$ cat src/rtl/rst_seq_pkg.sv
// Shared types and parameter limits for the reset sequencer.
// Holds the sequencer state enum and a range-check helper.
package rst_seq_pkg;

    typedef enum logic [1:0] {
        HOLD    = 2'd0,
        RELEASE = 2'd1,
        RUN     = 2'd2
    } seq_state_e;

    localparam int SYNC_MIN    = 2;
    localparam int SYNC_MAX    = 8;
    localparam int HOLD_MIN    = 1;
    localparam int HOLD_MAX    = (1 << 26) - 1;
    localparam int N_OUT_MIN   = 1;
    localparam int N_OUT_MAX   = 8;
    localparam int STAGGER_MIN = 1;
    localparam int STAGGER_MAX = 255;
    localparam int STRETCH_MIN = 1;
    localparam int STRETCH_MAX = 15;

    function automatic logic in_range(input int v, input int lo, input int hi);
        return (v >= lo) && (v <= hi);
    endfunction

endpackage

$ cat src/rtl/sync_bit.sv
// Multi-flop synchroniser for one asynchronous bit.
// All stages clear to 0 under the synchronous reset.
module sync_bit #(
    parameter int DEPTH = 2
) (
    input  logic clk,
    input  logic rst,
    input  logic d,
    output logic q
);

    logic [DEPTH-1:0] sync_q;
    logic [DEPTH-1:0] sync_d;

    always_comb begin
        sync_d = {sync_q[DEPTH-2:0], d};
    end

    always_ff @(posedge clk) begin
        if (rst) begin
            sync_q <= '0;
        end else begin
            sync_q <= sync_d;
        end
    end

    assign q = sync_q[DEPTH-1];

endmodule

$ cat src/rtl/rst_sequencer.sv
// Staged reset sequencer: hold timer, staggered channel release, stretched fifo_rst.
// Define RST_SEQ_INIT_GATE_EN to hold the last channel until init_done is high.
module rst_sequencer
    import rst_seq_pkg::*;
#(
    parameter int SYNC_STAGES = 4,
    parameter int HOLD_CYCLES = 50000000,
    parameter int N_OUT       = 3,
    parameter int STAGGER     = 8,
    parameter int STRETCH     = 3
) (
    input  logic             clk,
    input  logic             rst,
    input  logic             btn_in,
    input  logic             pll_lock,
    input  logic             init_done,
    output logic [N_OUT-1:0] rst_out,
    output logic             fifo_rst,
    output logic             seq_done
);

    localparam int HW = $clog2(HOLD_CYCLES + 1);
    localparam int SW = (STAGGER > 1) ? $clog2(STAGGER) : 1;
    localparam int IW = (N_OUT > 1) ? $clog2(N_OUT) : 1;

    localparam logic [HW-1:0] HOLD_LOAD = HW'(HOLD_CYCLES);
    localparam logic [SW-1:0] STAG_LOAD = SW'(STAGGER - 1);
    localparam logic [IW-1:0] LAST_IDX  = IW'(N_OUT - 1);

    if (!in_range(SYNC_STAGES, SYNC_MIN, SYNC_MAX) ||
        !in_range(HOLD_CYCLES, HOLD_MIN, HOLD_MAX) ||
        !in_range(N_OUT, N_OUT_MIN, N_OUT_MAX) ||
        !in_range(STAGGER, STAGGER_MIN, STAGGER_MAX) ||
        !in_range(STRETCH, STRETCH_MIN, STRETCH_MAX)) begin : g_bad_param
        $error("rst_sequencer: parameter out of legal range");
    end

    logic btn_s;
    logic lock_s;
    logic init_ok;
    logic trigger;

    sync_bit #(.DEPTH(SYNC_STAGES)) u_sync_btn (
        .clk (clk),
        .rst (rst),
        .d   (btn_in),
        .q   (btn_s)
    );

    sync_bit #(.DEPTH(SYNC_STAGES)) u_sync_lock (
        .clk (clk),
        .rst (rst),
        .d   (pll_lock),
        .q   (lock_s)
    );

`ifdef RST_SEQ_INIT_GATE_EN
    assign init_ok = init_done;
`else
    logic unused_init_done;
    assign unused_init_done = init_done;
    assign init_ok = 1'b1;
`endif

    seq_state_e       state_q, state_d;
    logic [HW-1:0]    hold_q, hold_d;
    logic [SW-1:0]    stag_q, stag_d;
    logic [IW-1:0]    idx_q, idx_d;
    logic [N_OUT-1:0] rst_out_q, rst_out_d;
    logic [STRETCH-1:0] hist_q, hist_d;
    logic             btn_prev_q, btn_prev_d;

    // A held button only counts once; a lost lock keeps re-triggering.
    assign trigger = (btn_s & ~btn_prev_q) | ~lock_s;

    always_comb begin
        state_d    = state_q;
        hold_d     = hold_q;
        stag_d     = stag_q;
        idx_d      = idx_q;
        rst_out_d  = rst_out_q;
        hist_d     = (hist_q << 1) | STRETCH'(rst_out_q[0]);
        btn_prev_d = btn_s;

        unique case (state_q)
            HOLD: begin
                rst_out_d = '1;
                if (trigger) begin
                    hold_d = HOLD_LOAD;
                end else if (hold_q != '0) begin
                    hold_d = hold_q - HW'(1);
                end else if (N_OUT == 1) begin
                    if (init_ok) begin
                        rst_out_d = '0;
                        state_d   = RUN;
                    end
                end else begin
                    rst_out_d[0] = 1'b0;
                    stag_d       = STAG_LOAD;
                    idx_d        = IW'(1);
                    state_d      = RELEASE;
                end
            end
            RELEASE: begin
                if (trigger) begin
                    state_d   = HOLD;
                    hold_d    = HOLD_LOAD;
                    rst_out_d = '1;
                    stag_d    = '0;
                    idx_d     = '0;
                end else if (stag_q != '0) begin
                    stag_d = stag_q - SW'(1);
                end else if (idx_q == LAST_IDX) begin
                    // Last channel waits here for init_done when gating is built in.
                    if (init_ok) begin
                        rst_out_d[idx_q] = 1'b0;
                        state_d          = RUN;
                    end
                end else begin
                    rst_out_d[idx_q] = 1'b0;
                    idx_d            = idx_q + IW'(1);
                    stag_d           = STAG_LOAD;
                end
            end
            RUN: begin
                if (trigger) begin
                    state_d   = HOLD;
                    hold_d    = HOLD_LOAD;
                    rst_out_d = '1;
                    stag_d    = '0;
                    idx_d     = '0;
                end
            end
            default: begin
                state_d   = HOLD;
                hold_d    = HOLD_LOAD;
                rst_out_d = '1;
                stag_d    = '0;
                idx_d     = '0;
            end
        endcase
    end

    always_ff @(posedge clk) begin
        if (rst) begin
            state_q    <= HOLD;
            hold_q     <= HOLD_LOAD;
            stag_q     <= '0;
            idx_q      <= '0;
            rst_out_q  <= '1;
            hist_q     <= '0;
            btn_prev_q <= 1'b0;
        end else begin
            state_q    <= state_d;
            hold_q     <= hold_d;
            stag_q     <= stag_d;
            idx_q      <= idx_d;
            rst_out_q  <= rst_out_d;
            hist_q     <= hist_d;
            btn_prev_q <= btn_prev_d;
        end
    end

    assign rst_out  = rst_out_q;
    assign fifo_rst = rst_out_q[0] | (|hist_q);
    assign seq_done = (state_q == RUN) & ~fifo_rst;

endmodule

$ cat config.mk
export PLATFORM = ihp-sg13g2
export DESIGN_NAME = rst_sequencer
export DESIGN_NICKNAME = d
export VERILOG_FILES = /design/src/rtl/rst_seq_pkg.sv /design/src/rtl/sync_bit.sv /design/src/rtl/rst_sequencer.sv
export SDC_FILE = /design/constraint.sdc
export NUM_CORES = 1
export LEC_CHECK = 0
export BUFFER_PORTS_ARGS = -buffer_cell sg13g2_buf_2
export CORE_MARGIN = 20
export CORE_UTILIZATION = 25
export DETAILED_ROUTE_END_ITERATION = 10
export PLACE_DENSITY = 0.37
export SYNTH_ARGS = -nofsm -noshare
export SYNTH_HDL_FRONTEND = slang
export SYNTH_SLANG_ARGS = --single-unit
$ cat constraint.sdc
create_clock -name clk -period 1.65 [get_ports clk]
set_input_delay 0.165 -clock clk [delete_from_list [all_inputs] [get_ports clk]]
set_output_delay 0.165 -clock clk [all_outputs]
set_load 0.02 [all_outputs]
==> summary.md, run 1 <==
| Metric | Value |
|---|---|
| Effective utilization at floorplan | `0.2616` |
| Routability congestion estimate | `about 0.46` |
| Resize count post-CTS | `0` |
| Clk Tree Root Cell | `buf_8` |
| Via count of the first global-routing pass | `2,542` |
| Post-CTS clock slew at the launch and capture registers of the worst setup and hold paths | `0.03 ns` |
| Final HPWL from detailed placement | `7277 um` |
| Clock latency on the worst-skew pair | `0.18 ns` |
| R2R Path Start | `state_q[0]$_SDFFE_PP0P_` |
| Type of the most critical hold path | `input port to register` |
| Final Hold Viols | `0` |
| Clock sinks | `48` |
| Unrepaired setup endpoints after global routing | `false` |
| Relative slew slack | `0.8574` |
| Die Area | `33,120 um^2` |
| Clock tree from TritonCTS | `built` |
| Worst Path Buf+Inv | `1` |
| CP required | `1.70 ns` |
| Largest net degree at the start of global routing | `9` |
| Type of origin of the critical path | `register` |
| Fill cell instance count of the final layout | `1,340` |
| Worst-path cell with the longest stage delay | `nand4_1` |
| Dominant register cell in the synthesized netlist | `dfrbpq_1` |
| Total detailed-routing wirelength | `between 9000 and 10,000 um` |
| Final instance area | `5626 um^2` |
| Metal4 track demand over resource in global routing | `0` |
| Cells along the critical path | `or2_1 > nor4_2 > nand4_1 > buf_1 > and3_1 > o21ai_1` |
| Yosys top cell by area | `dfrbpq_1` |
| Remaining antenna violation count after routing | `0` |
| Post-synth top area share | `0.4665` |
| Global routing's busiest layer | `Metal2` |
| Count of final setup violators | `0` |
| Hold Slack | `0.1394 ns` |
| Data arrival at the endpoint of the critical path | `1.54 ns` |
| Critical hold path startpoint | `pll_lock` |
| Sequential cell area | `2351 um^2` |
| Global-route wire length before repair | `16,070 um` |
| Power Density | `a little over 400 nW/um^2` |
| Area of combinational cells with multiple inputs | `2290 um^2` |
| Crit path largest cell delay | `0.28 ns` |
| Port bufs | `8` |
| Post-Route Skew | `around 0.0064 ns` |
| Part of the cycle the worst path needs | `0.9020` |
| Diode insertion count for antenna repair | `0` |
| Cell area after synthesis | `between 5000 and 6000 um^2` |
| Die boundary height | `around 180 um` |
| Top post-synthesis cells by area | `dfrbpq_1 (47%), o21ai_1 (7.4%), nor2b_1 (3.6%), a221oi_1 (3.2%), a21oi_1 (2.9%)` |
| Metal2 GRT Util | `0.1029` |
| Path depth of the worst reg2reg path | `6` |
| Highest Clock Rate | `671.9 MHz` |
| Die width | `182.0 um` |
| Yosys warnings | `1` |
| Number of cells on the critical path | `6` |
| Nets | `394` |
| Critical path fanouts, max | `8` |
| Antenna violations before repair | `0` |
| Hold buffers post-CTS | `0` |
| GR Metal3 Demand/Resource | `0.07110` |
| Total negative slack | `0 ns` |
| Result of the run | `completed` |
| Post-detailed-route via-to-cell ratio | `6.041` |
| Leakage component of the power | `863.7 nW` |
| I/O pin cnt | `10` |
| Top cell types by occurrence after synthesis | `dfrbpq_1 (48), o21ai_1 (41), nor2b_1 (20)` |
| Maxcap violations | `0` |
| Critical setup path kind | `register to register` |
| Core footprint | `19,270 um^2` |
| Proportion of synthesized chip area in sequential cells | `0.4665` |
| Final Critical Period | `1.488 ns` |
| Max-fanout violation count | `0` |
| # Taps | `0` |
| Number of iterations in the first detailed-routing pass | `4` |
| Number of buffers inserted to repair setup after CTS | `0` |
| Number of slew-limit violations in the final report | `0` |
| H-tree Lvls | `3` |
| Yosys cell types | `36` |
| Cell area reported after detailed placement | `5412 um^2` |
| Number of cell rows | `36` |
| Crit. Startpoint | `state_q[0]$_SDFFE_PP0P_` |
| Crit-path leading delay family | `simple AND/OR/NAND/NOR gates` |
| Detailed-route DRC error count | `0` |
| Worst Max-Slew Pin Slew | `0.3577 ns` |
| Share of cells above drive strength 1 | `0.08527` |
| Overall routing resource usage | `0.04261` |
| Largest voltage drop on the vdd net | `3045 uV` |
| Aggregate global routing overflow | `0` |
| Clock Path Buffers | `2` |
| WHS Path Cells | `2` |
| Gate count of the mapped netlist | `311` |
| Per-instance average area after synthesis | `16.21 um^2` |
| Number of synthesized register bits | `48` |
| Worst setup EP type | `register` |
| Area growth from synthesis to layout | `11.63%` |
| TritonCTS Buffers | `9` |
| Detailed-route wire length per cell | `25.38 um` |
| Iter 0 DRT Violations | `between 100 and 150` |
| Top-count cell post-synth | `dfrbpq_1` |
| Count of vias placed by the detailed router | `2,338` |
-- flip-flops by register name, summed over array words and instances (netlist names) --
register            count
hold_q                 26
hist_q                  3
u_sync_lock.sync_q      4
rst_out                 3
idx_q                   2
state_q                 2
btn_prev_q              1
stag_q                  3
u_sync_btn.sync_q       4
-- cells by family (layout without fill, tap and decap cells) --
logic type      after synthesis  after routing  share of synthesized area
simple gates                138            138                     0.2729
compound gates               80             80                     0.1638
flops                        48             48                     0.4665
buf+inv                      39             68                    0.07812
mux                           4              4                    0.01440
other cells                   1             48                   0.001440
xor+xnor                      1              1                   0.002880
-- final cells by class --
class,instances,area share
flip-flops and latches,48,0.4179
multi-input cells,223,0.4070
tie cells,48,0.06192
repair buffers,41,0.05805
clock buffers,9,0.03773
inverters,18,0.01741
-- power by group --
part	total, mW	switching, mW	internal, mW
Clock	0.713	0.311	0.401
Combinational	0.0519	0.0374	0.0144
Sequential	1.54	0.00256	1.53
Total	2.30	0.351	1.95
-- final timing paths --
kind,end,slack [ns]
hold / removal,u_sync_lock.sync_q[0]$_SDFF_PP0_,0.14
setup reg to reg,hold_q[14]$_SDFFE_PP1P_,0.16
hold reg to reg,u_sync_btn.sync_q[3]$_SDFF_PP0_,0.26
setup / recovery,hold_q[14]$_SDFFE_PP1P_,0.16
-- cell usage in the layout (no fill, tap or decap), types with 8 or more instances in the layout --
cell | Yosys | routed
nor2b_1 | 20 | 20
dfrbpq_1 | 48 | 48
nand2_1 | 18 | 18
inv_1 | 18 | 18
a221oi_1 | 11 | 11
nor3_1 | 10 | 10
nand2b_1 | 8 | 8
a21oi_1 | 16 | 16
a21o_1 | 8 | 8
buf_8 | 5 | 9
tiehi | 1 | 48
nand4_1 | 9 | 9
buf_1 | 11 | 28
o21ai_1 | 41 | 41
nor2_1 | 17 | 17
nand3_1 | 15 | 15
buf_2 | 1 | 12
-- routing by layer --
| metal | vias to the layer above | routed length, um |
|---|---|---|
| Metal5 | - | 0 |
| Metal2 | 1056 | 5213 |
| Metal4 | 0 | 80 |
| Metal3 | 22 | 4527 |
| Metal1 | 1260 | - |
-- metrics by stage --
| stage | util | total power [mW] | std cells | setup slack [ns] |
|---|---|---|---|---|
| 2_1_floorplan | - | 1.585 | 358 | 0.4449 |
| 3_3_place_gp | 0.2809 | 1.601 | 378 | 0.1397 |
| 6_report | 0.2920 | 2.300 | 387 | 0.1617 |
| 3_5_place_dp | 0.2809 | 1.601 | 378 | 0.1485 |
| 4_1_cts | 0.2919 | 2.338 | 387 | 0.1379 |
| 5_1_grt | 0.2920 | 2.385 | 387 | 0.03541 |
Power figures use the tool's default switching activity.
==> run 2: changes to the inputs <==
--- a/config.mk
+++ b/config.mk
@@ -5,10 +5,10 @@
 export SDC_FILE = /design/constraint.sdc
 export NUM_CORES = 1
 export LEC_CHECK = 0
-export BUFFER_PORTS_ARGS = -buffer_cell sg13g2_buf_2
 export CORE_MARGIN = 20
 export CORE_UTILIZATION = 25
 export DETAILED_ROUTE_END_ITERATION = 10
+export DONT_BUFFER_PORTS = 1
 export PLACE_DENSITY = 0.37
 export SYNTH_ARGS = -nofsm -noshare
 export SYNTH_HDL_FRONTEND = slang
==> run 2 against run 1 <==
Net effect: critical path depth is the same; core utilization is 0.74 points lower; die area is the same; sequential power about the same; flip-flop and latch count unchanged; routed wire length down 1.6%; hold slack got worse by 0.088 ns; count of clock-buffer cells in the layout did not move; combinational power shrank 25%; critical path type unchanged; largest cell class unchanged.
==> summary.md, run 2 (synthesized netlist as in run 1, its figures left out) <==
| Metric | Value |
|---|---|
| Result of the run | `completed` |
| Via count of the first global-routing pass | `2,394 (-5.8%)` |
| Max-fanout violation count | `0 (unchanged)` |
| Power Density | `416.6 nW/um^2 (+1.9%)` |
| Leading cell types in the layout, fill and taps excluded | `dfrbpq_1 (48), tiehi (48), o21ai_1 (41), buf_1 (21), nor2b_1 (20)` |
| Clock sinks | `48 (unchanged)` |
| Detailed-route DRC error count | `0 (unchanged)` |
| Part of the cycle the worst path needs | `0.8997 (-0.002303)` |
| # placed instances | `361 (-4.5%)` |
| Overall routing resource usage | `0.04205 (-0.0005599)` |
| Remaining antenna violation count after routing | `0 (unchanged)` |
| Aggregate global routing overflow | `0 (unchanged)` |
| Resize count post-CTS | `0 (unchanged)` |
| Number of buffers inserted to repair setup after CTS | `0 (unchanged)` |
| # Taps | `0 (unchanged)` |
| Leakage component of the power | `871.3 nW (+0.89%)` |
| Worst Path Buf+Inv | `1 (unchanged)` |
| Switching power total | `0.3382 mW (-3.6%)` |
| Total detailed-routing wirelength | `9666 um (-1.6%)` |
| Share of cells above drive strength 1 | `0.05946 (-0.02581)` |
| Clock latency on the worst-skew pair | `0.17 ns (about the same)` |
| Post-Route Skew | `0.003363 ns (-0.002992 ns)` |
| Sequential share of power | `0.672 (+0.005)` |
| Diode insertion count for antenna repair | `0 (unchanged)` |
| Final Critical Period | `1.484 ns (-0.003800 ns)` |
| Most numerous cell on the critical path | `o21ai_1` |
| Fill cell instance count of the final layout | `1,340 (unchanged)` |
| Nets | `377 (-4.3%)` |
| Antenna violations before repair | `0 (unchanged)` |
| Data arrival at the endpoint of the critical path | `1.53 ns (about the same)` |
| Relative slew slack | `0.8662 (+0.008791)` |
| Type of origin of the critical path | `register` |
| Share of total power consumed by net switching | `0.1480 (-0.004430)` |
| Critical path fanouts, max | `7 (-1)` |
| Type of the most critical hold path | `input port to register` |
| Number of cell rows | `36 (unchanged)` |
| Unrepaired setup endpoints after global routing | `false` |
| Number of flip-flops under the largest register name | `26 (unchanged)` |
| Die width | `182.0 um (unchanged)` |
| Routability congestion estimate | `0.4610 (+0.35%)` |
| Worst Max-Slew Pin Slew | `0.3356 ns (-0.02204 ns)` |
| Hold buffers post-CTS | `0 (unchanged)` |
| Crit path largest cell delay | `0.27 ns (about the same)` |
| Final HPWL from detailed placement | `6973 um (-4.2%)` |
| Area of combinational cells with multiple inputs | `2288 um^2 (about the same)` |
| Hold Slack | `0.05138 ns (-0.08804 ns)` |
| TritonCTS Buffers | `9 (unchanged)` |
| Relative contribution of combinational cells to total power | `0.017 (-0.006)` |
| Number of slew-limit violations in the final report | `0 (unchanged)` |
| Critical setup path kind | `register to register` |
| Proportion of power drawn by the clock network | `0.310 (about the same)` |
| Iter 0 DRT Violations | `145 (+20%)` |
| Maxcap violations | `0 (unchanged)` |
| Crit-path leading delay family | `simple AND/OR/NAND/NOR gates` |
| Total negative slack | `0 ns (unchanged)` |
| Area growth from synthesis to layout | `8.783%` |
| Count of final setup violators | `0 (unchanged)` |
| Clock Path Buffers | `2 (unchanged)` |
| Cells along the critical path | `or2_1 > nor4_2 > and4_1 > buf_1 > o21ai_1 > o21ai_1` |
| Global-route wire length before repair | `15,780 um (-1.8%)` |
| Worst setup EP type | `register` |
| Core footprint | `19,270 um^2 (unchanged)` |
| Sequential cell area | `2351 um^2 (unchanged)` |
| Largest voltage drop on the vdd net | `13,620 uV (+350%)` |
| Port bufs | `0 (-8)` |
| Final Hold Viols | `0 (unchanged)` |
| Reg with most FFs | `hold_q` |
| Count of placed standard cells in the final layout, fillers left out | `370 (-4.4%)` |
| Post-CTS clock slew at the launch and capture registers of the worst setup and hold paths | `0.03 ns (about the same)` |
| Worst-path cell with the longest stage delay | `and4_1` |
| Registers with the most flip-flops | `hold_q x26, u_sync_btn.sync_q x4, u_sync_lock.sync_q x4` |
| I/O pin cnt | `10 (unchanged)` |
| Post-detailed-route via-to-cell ratio | `6.097 (+0.93%)` |
| Die Area | `33,120 um^2 (unchanged)` |
| Clock tree from TritonCTS | `built` |
| CP required | `1.69 ns (about the same)` |
| H-tree Lvls | `3 (unchanged)` |
| Count of vias placed by the detailed router | `2,256 (-3.5%)` |
| Detailed-route wire length per cell | `26.12 um (+2.9%)` |
| Highest Clock Rate | `673.6 MHz (+0.26%)` |
| Cell-internal power | `1.945 mW (-0.19%)` |
| Clk Tree Root Cell | `buf_8` |
| Die boundary height | `182.0 um (unchanged)` |
| Largest net degree at the start of global routing | `32 (+23)` |
| Number of iterations in the first detailed-routing pass | `4 (unchanged)` |
| Effective utilization at floorplan | `0.2616 (unchanged)` |
run 2: cell count changes in the layout (fill, tap and decap cells not counted), sizes merged:
cell	previous run	this run
buf	50	33
run 2: worst paths after layout:
| check | start | endpoint | slack (ns) | cells after the start |
|---|---|---|---|---|
| max | state_q[1]$_SDFFE_PP0P_ | hold_q[8]$_SDFFE_PP0P_ | 0.17 | 6 |
| min reg2reg | u_sync_btn.sync_q[1]$_SDFF_PP0_ | u_sync_btn.sync_q[2]$_SDFF_PP0_ | 0.25 | 1 |
| min | rst | btn_prev_q$_SDFF_PP0_ | 0.05 | 1 |
| max reg2reg | state_q[1]$_SDFFE_PP0P_ | hold_q[8]$_SDFFE_PP0P_ | 0.17 | 6 |
run 2: final cells by class:
class | count | area share
Clock buffer | 9 | 0.03872
Timing Repair Buffer | 24 | 0.03375
Tie cell | 48 | 0.06353
Sequential cell | 48 | 0.4289
Inverter | 18 | 0.01787
Multi-Input combinational cell | 223 | 0.4173
run 2: through the flow:
stage | total power [mW] | cell area, um^2 | utilization | setup slack (ns)
after floorplan | 1.585 | 5382 | - | 0.4449
after global placement | 1.588 | 5271 | 0.2735 | 0.1686
after detailed placement | 1.588 | 5271 | 0.2735 | 0.2011
after CTS | 2.324 | 5483 | 0.2846 | 0.1927
after global routing | 2.367 | 5483 | 0.2846 | 0.03583
final | 2.284 | 5483 | 0.2846 | 0.1655
run 2: power groups by stage:
| stage | registers (mW) | clock network (mW) | logic, mW |
|---|---|---|---|
| 3_5_place_dp | 1.55 | 0 | 0.0380 |
| 2_1_floorplan | 1.55 | 0 | 0.0356 |
| 3_3_place_gp | 1.55 | 0 | 0.0382 |
| 5_1_grt | 1.54 | 0.786 | 0.0456 |
| 6_report | 1.54 | 0.709 | 0.0390 |
| 4_1_cts | 1.53 | 0.751 | 0.0381 |
run 2: routing by layer:
| metal | GRT usage | part of all wire | routed length [um] |
|---|---|---|---|
| Metal5 | 0 | 0 | 0 |
| Metal3 | 0.07162 | 0.47 | 4568 |
| Metal4 | 0 | 0.0034 | 33 |
| Metal2 | 0.09961 | 0.52 | 5064 |
